===== src/rtl/strassen_2x2_core.sv =====
// Serial 2x2 Strassen multiplier: seven products on one shared multiplier,
// then a single combine cycle, with valid/ready on both operand and result sides.
module strassen_2x2_core #(
    parameter int DATA_W = 8,
    parameter int OUT_W  = 2*DATA_W+2
) (
    input  logic                clk,
    input  logic                rst,
    input  logic                in_valid,
    output logic                in_ready,
    input  logic [4*DATA_W-1:0] a_flat,
    input  logic [4*DATA_W-1:0] b_flat,
    output logic                out_valid,
    input  logic                out_ready,
    output logic [4*OUT_W-1:0]  c_flat,
    output logic                busy
);

    localparam int EW = DATA_W + 1;
    localparam int PW = 2*DATA_W + 2;
    localparam int SW = OUT_W + 2;

    typedef enum logic [1:0] {StIdle, StMul, StComb, StDone} state_e;

    state_e                state_q;
    logic [2:0]            mul_idx_q;
    logic [4*DATA_W-1:0]   a_q, b_q;
    logic signed [PW-1:0]  m_q [7];
    logic [4*OUT_W-1:0]    c_q;
    logic                  out_valid_q;
    logic                  busy_q;

    logic signed [EW-1:0]  a11, a12, a21, a22, b11, b12, b21, b22;
    logic signed [EW-1:0]  op_x, op_y;
    logic signed [PW-1:0]  prod;
    logic signed [SW-1:0]  c11_s, c12_s, c21_s, c22_s;

    always_comb begin
        a11 = EW'($signed(a_q[0*DATA_W +: DATA_W]));
        a12 = EW'($signed(a_q[1*DATA_W +: DATA_W]));
        a21 = EW'($signed(a_q[2*DATA_W +: DATA_W]));
        a22 = EW'($signed(a_q[3*DATA_W +: DATA_W]));
        b11 = EW'($signed(b_q[0*DATA_W +: DATA_W]));
        b12 = EW'($signed(b_q[1*DATA_W +: DATA_W]));
        b21 = EW'($signed(b_q[2*DATA_W +: DATA_W]));
        b22 = EW'($signed(b_q[3*DATA_W +: DATA_W]));
    end

    // Operand select for the shared multiplier; mul_idx_q = i-1 for product Mi.
    always_comb begin
        op_x = '0;
        op_y = '0;
        case (mul_idx_q)
            3'd0: begin op_x = a11 + a22; op_y = b11 + b22; end
            3'd1: begin op_x = a21 + a22; op_y = b11;       end
            3'd2: begin op_x = a11;       op_y = b12 - b22; end
            3'd3: begin op_x = a22;       op_y = b21 - b11; end
            3'd4: begin op_x = a11 + a12; op_y = b22;       end
            3'd5: begin op_x = a21 - a11; op_y = b11 + b12; end
            3'd6: begin op_x = a12 - a22; op_y = b21 + b22; end
            default: begin op_x = '0; op_y = '0; end
        endcase
    end

    assign prod = PW'(op_x) * PW'(op_y);

    always_comb begin
        c11_s = SW'(m_q[0]) + SW'(m_q[3]) - SW'(m_q[4]) + SW'(m_q[6]);
        c12_s = SW'(m_q[2]) + SW'(m_q[4]);
        c21_s = SW'(m_q[1]) + SW'(m_q[3]);
        c22_s = SW'(m_q[0]) - SW'(m_q[1]) + SW'(m_q[2]) + SW'(m_q[5]);
    end

    always_ff @(posedge clk) begin
        if (rst) begin
            state_q     <= StIdle;
            mul_idx_q   <= 3'd0;
            a_q         <= '0;
            b_q         <= '0;
            c_q         <= '0;
            out_valid_q <= 1'b0;
            busy_q      <= 1'b0;
            for (int i = 0; i < 7; i++) m_q[i] <= '0;
        end else begin
            case (state_q)
                StIdle: begin
                    if (in_valid) begin
                        a_q       <= a_flat;
                        b_q       <= b_flat;
                        mul_idx_q <= 3'd0;
                        busy_q    <= 1'b1;
                        state_q   <= StMul;
                    end
                end
                StMul: begin
                    m_q[mul_idx_q] <= prod;
                    mul_idx_q      <= mul_idx_q + 3'd1;
                    if (mul_idx_q == 3'd6) state_q <= StComb;
                end
                StComb: begin
                    // True results fit in 2*DATA_W+1 bits, so truncation is exact.
                    c_q         <= {OUT_W'(c22_s), OUT_W'(c21_s), OUT_W'(c12_s), OUT_W'(c11_s)};
                    out_valid_q <= 1'b1;
                    state_q     <= StDone;
                end
                StDone: begin
                    if (out_ready) begin
                        out_valid_q <= 1'b0;
                        busy_q      <= 1'b0;
                        state_q     <= StIdle;
                    end
                end
                default: state_q <= StIdle;
            endcase
        end
    end

    assign in_ready  = (state_q == StIdle);
    assign out_valid = out_valid_q;
    assign c_flat    = c_q;
    assign busy      = busy_q;

endmodule


===== config.mk =====
export PLATFORM = asap7
export DESIGN_NAME = strassen_2x2_core
export DESIGN_NICKNAME = d
export VERILOG_FILES = /design/src/rtl/strassen_2x2_core.sv
export SDC_FILE = /design/constraint.sdc
export NUM_CORES = 1
export LEC_CHECK = 0
export BUFFER_PORTS_ARGS = -buffer_cell BUFx4_ASAP7_75t_R
export CAP_MARGIN = 20
export CORE_UTILIZATION = 35
export CORNER = BC
export CTS_CLUSTER_SIZE = 20
export DETAILED_ROUTE_END_ITERATION = 8
export GPL_ROUTABILITY_DRIVEN = 0
export SYNTH_ARGS = -nofsm -noshare
export SYNTH_HDL_FRONTEND = slang
export SYNTH_SLANG_ARGS = --single-unit

===== constraint.sdc =====
# times in ps, capacitances in fF
create_clock -name clk -period 1009 [get_ports clk]
set_input_delay 50.45 -clock clk [delete_from_list [all_inputs] [get_ports clk]]
set_output_delay 50.45 -clock clk [all_outputs]
set_load 0.5 [all_outputs]

==> flow_summary.json, run 1 <==
{
  "grt_pass1_vias": 19680,
  "syn_area_sq_um": 304.9,
  "fmax_ghz": 1.026,
  "dieArea_sq_um": 993.1,
  "grt_setup_unrepaired": "false",
  "ys_top_cells_by_area": "DFFHQNx1, FAx1, XNOR2x2",
  "die_w_microns": 31.51,
  "dp_hpwl_mm": 5.941,
  "worst-setup-path-type": "register to register",
  "hp-class": "primary input to register",
  "multi_input_area_sq_um": 199.3,
  "critPathTopFamily": "adder cells",
  "synth_cells": 2370,
  "numCtsBuffers": 17,
  "period_share_pct": 96.59,
  "critPathLaunchType": "register",
  "io_pins": 143,
  "stdcell_count": 2678,
  "maxSlewHeadroom_pct": -3.622,
  "synth_nets": 2603,
  "cp-end-kind": "register",
  "pwr-share-comb_pct": 67.4,
  "p_int_uw": 1365,
  "initial_core_util_pct": 35.14,
  "ant_nets": 0,
  "cts_sinks": 269,
  "p_switching_uw": 992.8,
  "rr_startpoint": "mul_idx_q[0]",
  "irDropWorstVdd_mv": 2.979,
  "grt_max_degree": 92,
  "grt_util_all_layers_pct": 9.252,
  "p_clk_share_pct": 12.7,
  "port_buffers": 142,
  "firstDrtPassIters": 4,
  "nFillCells": 4036,
  "drt-wirelength-per-cell_microns": 2.922,
  "synth_cell_types": 44,
  "die_y_microns": 31.51,
  "diodes": 0,
  "finalMaxSlewViolations": 25,
  "dp.cells": 2650,
  "ys_seq_elements": 269,
  "drv_cap": 0,
  "cpPeakStageDelay_ps": 55,
  "critPathBufInv": 7,
  "overflow": 0,
  "tightest_slew_ps": 331.6,
  "clk_latency_ps": 71,
  "required_ps": 1062,
  "grt_pass1_wl_mm": 11.62,
  "critPathSlowestCell": "FAx1",
  "postSynth.asyncResetShare_pct": 0,
  "num-nets-final": 2634,
  "layout_common_cells": "INVx1, DFFHQNx1, AO21x1",
  "startpoint": "mul_idx_q[0]",
  "routed_wl_mm": 7.826,
  "status": "finished with violations",
  "final_common_cell": "INVx1",
  "synth_top_cell_by_area": "DFFHQNx1",
  "clockBufferDepth": 3,
  "arrival_ps": 1028,
  "worstPathMaxFanout": 34,
  "min_from": "b_flat[11]",
  "fp.coreArea_sq_um": 867.7,
  "switching_share_pct": 42.11,
  "drive_gt1_share_pct": 38.34,
  "route.detailed.drc": 0,
  "failed_checks": "max-slew violations",
  "fin_tns_setup_ps": 0,
  "finalHoldViolations": 0,
  "synth_seq_area_share_pct": 25.73,
  "syn_avg_cell_area_sq_um": 0.1286,
  "viasPerCell": 8.122,
  "drt_iter0_drc": 554,
  "synth_top_area_share_pct": 25.73,
  "crit_top_cell": "FAx1",
  "ctsRootBufferMaster": "BUFx8",
  "share_seq_of_total_power_pct": 19.9,
  "ys_warn_count": 1,
  "vias": 21750,
  "period_needed_ps": 974.6,
  "power_density_nw_per_um2": 7283,
  "clock_skew_ps": 8.494,
  "clk_pin_slew_ps": 14,
  "synth_ff_type": "DFFHQNx1",
  "cts_tree": "done",
  "ctsHtreeMaxLevel": 1,
  "rows": 109,
  "regArea_sq_um": 78.44,
  "area_delta_synth_final_pct": 6.183,
  "p_leak_uw": 0.2264,
  "setup_viol": 0
}
-- per-layer routing --
| metal | GRT usage [%] | vias to the layer above | wire length [microns] |
|---|---|---|---|
| M1 | - | 7699 | - |
| M4 | 2.035 | 130 | 793 |
| M5 | 1.465 | 2 | 182 |
| M7 | 0 | - | 0 |
| M2 | 22.38 | 12540 | 3013 |
| M3 | 18.99 | 1386 | 3836 |
| M6 | 0 | 0 | 0 |
-- area by class of cell --
class / count / area share (%)
clock buffers: 21 / 1.680
clock inverters: 2 / 0.06755
inverters: 355 / 4.805
multi-input cells: 1589 / 61.55
flip-flops and latches: 269 / 24.23
well taps: 273 / 2.459
repair buffers: 169 / 5.211
-- what timing repair did --
action | 4_1_cts | 5_1_grt
hold buffers | 1 | 2
resized for setup | 0 | 1
setup endpoints to repair | 0 | 7
hold endpoints to repair | 1 | 2
setup buffers | 0 | 2
-- cell usage after synthesis (27+ instances only) --
library cell / number
AND2x2: 130
AND3x1: 55
AO21x1: 173
AO32x1: 34
BUFx2: 150
DFFHQNx1: 269
FAx1: 165
INVx1: 355
MAJx2: 94
NAND2x1: 108
NOR2x1: 52
OA211x2: 160
OA21x2: 46
OAI21x1: 46
OAI22x1: 53
OR2x2: 27
OR3x1: 72
XNOR2x2: 161
XOR2x2: 58
-- power by group through the flow --
stage | logic [uW] | clock network [uW] | registers (uW)
after floorplan | 1440 | 0 | 469
after global placement | 1560 | 0 | 481
after detailed placement | 1580 | 0 | 481
after CTS | 1580 | 301 | 468
after global routing | 1650 | 312 | 469
final | 1590 | 299 | 468
-- final timing paths --
check,end,slack [ps],cells past startpoint
max,m_q[5][16],34,37
min,b_q[11],4,2
max reg2reg,m_q[5][16],34,37
min reg2reg,m_q[1][2],36,1
-- sequential cells by signal, summed over array words and instances, names as in the netlist --
register / count
b_q: 32
mul_idx_q: 3
state_q: 2
busy: 1
c_flat: 72
out_valid: 1
m_q: 126
a_q: 32
-- kinds of logic after synthesis --
group | Yosys count | synth area share (%)
xor+xnor | 221 | 11.63
buf+inv | 512 | 8.937
compound gates | 618 | 24.00
simple gates | 491 | 14.61
flops | 269 | 25.73
fa+ha+maj | 259 | 15.09
-- per-stage QoR --
step / setup WS (ps) / utilization (%) / instance area (sq um) / power (uW) / hold slack (ps)
floorplan: 15.83 / - / 304.9 / 1907 / 34.57
global placement: 54.36 / 36.61 / 317.7 / 2044 / 35.79
detailed placement: 41.44 / 36.61 / 317.7 / 2059 / 35.40
CTS: 32.96 / 37.27 / 323.4 / 2349 / 0.002186
global route: 2.205 / 37.31 / 323.7 / 2429 / 0.1370
finish: 34.36 / 37.31 / 323.7 / 2358 / 4.106
Power figures use the tool's default switching activity.
==> inputs of run 2 (changes only) <==
PLACE_DENSITY = 0.55   (was not set)
SETUP_SLACK_MARGIN = 30.0   (was not set)
==> run 2 against run 1 <==
Compared with the run above: register-to-register slack improved by 23 ps; the run now ends clean; sequential power barely moved; largest cell class unchanged; clock-buffer cell count rose by 3.
==> flow_summary.json, run 2 (synthesis gave the netlist of run 1 again) <==
{
  "firstDrtPassIters": 4,
  "p_int_uw": 1380,
  "status": "finished, final reports clean",
  "overflow": 0,
  "power_density_nw_per_um2": 7310,
  "clock_skew_ps": 8.942,
  "worst-setup-path-type": "register to register",
  "dpl_cell_area_sq_um": 317.8,
  "critPathLaunchType": "register",
  "clockBufferDepth": 3,
  "cts_tree": "done",
  "ctsHtreeMaxLevel": 1,
  "m3_usage_pct": 19.80,
  "final_common_cell": "INVx1",
  "fin_tns_setup_ps": 0,
  "vias": 21740,
  "irDropWorstVdd_mv": 3.723,
  "critPathSlowestCell": "FAx1",
  "hold_ws_ps": 3.246,
  "drive_gt1_share_pct": 39.07,
  "route.detailed.drc": 0,
  "io_pins": 143,
  "cp-end-kind": "register",
  "die_y_microns": 31.51,
  "p_switching_uw": 1007,
  "cts_sinks": 269,
  "cpPeakStageDelay_ps": 60,
  "initial_core_util_pct": 35.14,
  "p_leak_uw": 0.2295,
  "ant_nets": 0,
  "finalMaxSlewViolations": 0,
  "maxSlewHeadroom_pct": 26.88,
  "worstPathMaxFanout": 30,
  "p_clk_share_pct": 13.0,
  "final_util_pct": 37.64,
  "ctsRootBufferMaster": "BUFx8",
  "grt_pass1_wl_mm": 11.71,
  "required_ps": 1061,
  "largest_reg_flops": 126,
  "grt_util_all_layers_pct": 9.352,
  "hp-class": "primary input to register",
  "finalHoldViolations": 0,
  "diodes": 0,
  "grt_max_degree": 128,
  "grt_pass1_vias": 19790,
  "rows": 109,
  "drt_iter0_drc": 643,
  "clk_pin_slew_ps": 18,
  "switching_share_pct": 42.18,
  "pwr-share-comb_pct": 67.4,
  "area_delta_synth_final_pct": 7.111,
  "viasPerCell": 8.044,
  "fp.coreArea_sq_um": 867.7,
  "stdcell_count": 2702,
  "port_buffers": 142,
  "layout_common_cells": "INVx1, DFFHQNx1, AO21x1",
  "use_m4_pct": 1.774,
  "clk_latency_ps": 71,
  "final_cell_area_sq_um": 326.6,
  "dieArea_sq_um": 993.1,
  "dp.cells": 2648,
  "setup_viol": 0,
  "arrival_ps": 1003,
  "die_w_microns": 31.51,
  "fmax_ghz": 1.051,
  "numCtsBuffers": 17,
  "tightest_slew_ps": 234.0,
  "use_m2_pct": 22.07,
  "period_share_pct": 94.31,
  "routed_wl_mm": 7.930,
  "top_register": "m_q",
  "drt-wirelength-per-cell_microns": 2.935,
  "busiest_layer": "M2",
  "share_seq_of_total_power_pct": 19.6,
  "dp_hpwl_mm": 6.095,
  "period_needed_ps": 951.6,
  "grt_setup_unrepaired": "false",
  "drv_cap": 0,
  "num-nets-final": 2656
}
## run 2: per-layer routing
| metal | vias to the layer above | wire length (microns) |
|---|---|---|
| M1 | 7744 | - |
| M2 | 12590 | 3024 |
| M3 | 1270 | 4038 |
| M4 | 132 | 666 |
| M5 | 2 | 201 |
| M6 | 0 | 0 |
| M7 | - | 0 |
## run 2: stage by stage
stage	power (uW)	setup WS, ps
5_1_grt	2463	30.80
4_1_cts	2384	30.83
2_1_floorplan	1907	30.30
3_3_place_gp	2070	39.13
6_report	2387	57.36
3_5_place_dp	2080	29.34
## run 2: timing repair
action,CTS,global route
resized for setup,2,7
hold buffers,12,0
setup buffers,0,16
pin swaps,0,9
endpoints found under the hold margin,12,0
endpoints found under the setup margin,7,17
## run 2: worst max-delay path: cells and delay by family, from the launching register on
kind | cells | cell delay (ps)
AO/OA/AOI/OAI | 12 | 273
XOR/XNOR | 4 | 104
adder cells (fa/ha/maj) | 10 | 291
buffers and inverters | 5 | 83
flip-flops | 1 | 46
AND/OR/NAND/NOR | 5 | 128
## run 2: final timing paths
kind                startpoint          to  slack [ps]  cells past startpoint
hold / removal      b_flat[19]     b_q[19]           3                      2
hold reg to reg      m_q[1][1]   m_q[1][1]          36                      1
setup / recovery  mul_idx_q[2]  m_q[5][16]          57                     36
setup reg to reg  mul_idx_q[2]  m_q[5][16]          57                     36
## run 2: power by group through the flow
stage	sequential, uW	clock [uW]	combinational [uW]
finish	468	310	1610
global route	469	325	1670
CTS	468	313	1600
detailed placement	480	0	1600
global placement	480	0	1590
floorplan	469	0	1440
## run 2: final cells by class
cell class	instances	area, sq um
Inverter	355	15.57
Clock buffer	24	5.890
Tap cell	273	7.961
Multi-Input combinational cell	1589	199.3
Fill cell	4087	541.1
Timing Repair Buffer	191	19.22
Clock inverter	1	0.1458
Sequential cell	269	78.46
==> inputs of run 3 (changes only) <==
CORE_MARGIN = 2   (was not set)
PLACE_DENSITY = 0.53   (was 0.55)
clock period = 1220 ps   (was 1009 ps; I/O delays follow)
==> run 3 against run 2 <==
Compared with the run above: combinational power is 18% lower; via count shrank 0.57%; power decreased by 18%; utilization is essentially flat.
==> flow_summary.json, run 3 (synthesis gave the netlist of run 1 again) <==
{
  "grt_setup_unrepaired": "false",
  "cts_resized": 0,
  "ctsHtreeMaxLevel": 1,
  "grt_util_all_layers_pct": 8.488,
  "final_util_pct": 37.64,
  "fin_tns_setup_ps": 0,
  "fmax_ghz": 0.9247,
  "worstPathMaxFanout": 22,
  "critPathBufInv": 5,
  "p_leak_uw": 0.2256,
  "cts_setup_buffers": 0,
  "clock_skew_ps": 7.969,
  "critPathLaunchType": "register",
  "area_delta_synth_final_pct": 5.930,
  "io_pins": 143,
  "hp-class": "primary input to register",
  "rows": 108,
  "firstDrtPassIters": 4,
  "cp.depth": 35,
  "clk_pin_slew_ps": 13,
  "ff2ff_path_depth": 35,
  "min_from": "b_flat[27]",
  "die_w_microns": 33.51,
  "rr_startpoint": "mul_idx_q[2]",
  "clk_latency_ps": 71,
  "grt_max_degree": 81,
  "rrSetupSlack_ps": 139,
  "period_needed_ps": 1081,
  "crit_end": "m_q[5][16]",
  "crit_top_cell": "FAx1",
  "largest_reg_flops": 126,
  "grt_pass1_wl_mm": 11.97,
  "routed_wl_mm": 8.129,
  "required_ps": 1272,
  "dieArea_sq_um": 1123,
  "layout_common_cells": "INVx1, DFFHQNx1, AO21x1",
  "num-nets-final": 2622,
  "drive_gt1_share_pct": 38.04,
  "r2r-end": "m_q[5][16]",
  "status": "finished, final reports clean",
  "period_share_pct": 88.64,
  "clockBufferDepth": 3,
  "cts_hold_buf": 0,
  "p_total_uw": 1962,
  "finalHoldViolations": 0,
  "maxSlewHeadroom_pct": 30.41,
  "critPathSlowestCell": "AND3x1",
  "tightest_slew_ps": 222.7,
  "power_density_nw_per_um2": 6073,
  "setup_viol": 0,
  "irDropWorstVdd_mv": 2.927,
  "initial_core_util_pct": 35.53,
  "ant_nets": 0,
  "startpoint": "mul_idx_q[2]",
  "final_common_cell": "INVx1",
  "die_y_microns": 33.51,
  "pre_cts_ws_ps": 152.5,
  "port_buffers": 142,
  "hold_ws_ps": 16.76,
  "drt-wirelength-per-cell_microns": 3.049,
  "overflow": 0,
  "worst-setup-path-type": "register to register",
  "dp_hpwl_mm": 6.236,
  "route.detailed.drc": 0,
  "top_register": "m_q",
  "viasPerCell": 8.106,
  "drv_cap": 0,
  "drt_iter0_drc": 547,
  "hold_path_depth": 2,
  "critPathTopFamily": "adder cells",
  "cp-end-kind": "register",
  "vias": 21610,
  "cts_sinks": 269,
  "diodes": 0,
  "fp.coreArea_sq_um": 858.2,
  "cpPeakStageDelay_ps": 87,
  "numCtsBuffers": 17,
  "grt_pass1_vias": 19400,
  "ctsRootBufferMaster": "BUFx8",
  "postLayoutSetupSlackWorst_ps": 138.6,
  "finalMaxSlewViolations": 0,
  "cts_tree": "done",
  "arrival_ps": 1133
}
run 3: changes by cell type in the layout (fill, tap and decap cells not counted), moves of 2 or more:
cell    change
BUFx3      -17
BUFx2      -13
BUFx6f      -3
BUFx12      -2
BUFx4f      +2
run 3: power by group:
part,switching [uW],internal (uW)
registers,26.5,361
logic,681,641
clock network,124,128
run 3: metrics by stage:
stage	instances	area, sq um
floorplan	2370	304.9
global placement	2640	316.9
detailed placement	2641	317.1
CTS	2666	323.0
global route	2666	323.0
finish	2666	323.0
run 3: routing by layer:
layer | track usage (%) | vias to the layer above | wire length, microns
M2 | 19.76 | 12570 | 3178
M1 | - | 7673 | -
M7 | 0 | - | 0
M4 | 2.196 | 139 | 720
M3 | 17.75 | 1228 | 4045
M5 | 1.294 | 0 | 186
M6 | 0 | 0 | 0
run 3: worst reg2reg max path: cells and delay by family (launching register included):
family                     cells  stage delay [ps]
and+or+nand+nor                2              114
DFF                            1               75
AOI/OAI and AO/OA             14              304
xor gates and xnor gates       4              104
adders and majority gates     10              330
buffers and inverters          5              138
run 3: worst min path at each step:
stage            endpoint  slack, ps
4_1_cts           b_q[18]         10
2_1_floorplan  m_q[5][16]         35
3_3_place_gp   m_q[0][14]         36
6_report          b_q[27]         17
5_1_grt           b_q[17]         11
3_5_place_dp    m_q[0][2]         35
run 3: final cells by class:
cell class,instances,area [sq um]
clock buffer,24,5.701
clock inverter,1,0.1458
fill,4072,535.2
inverter,355,15.54
multi-input combinational,1589,199.3
sequential,269,78.44
tap,271,7.902
timing repair buffer,157,15.98
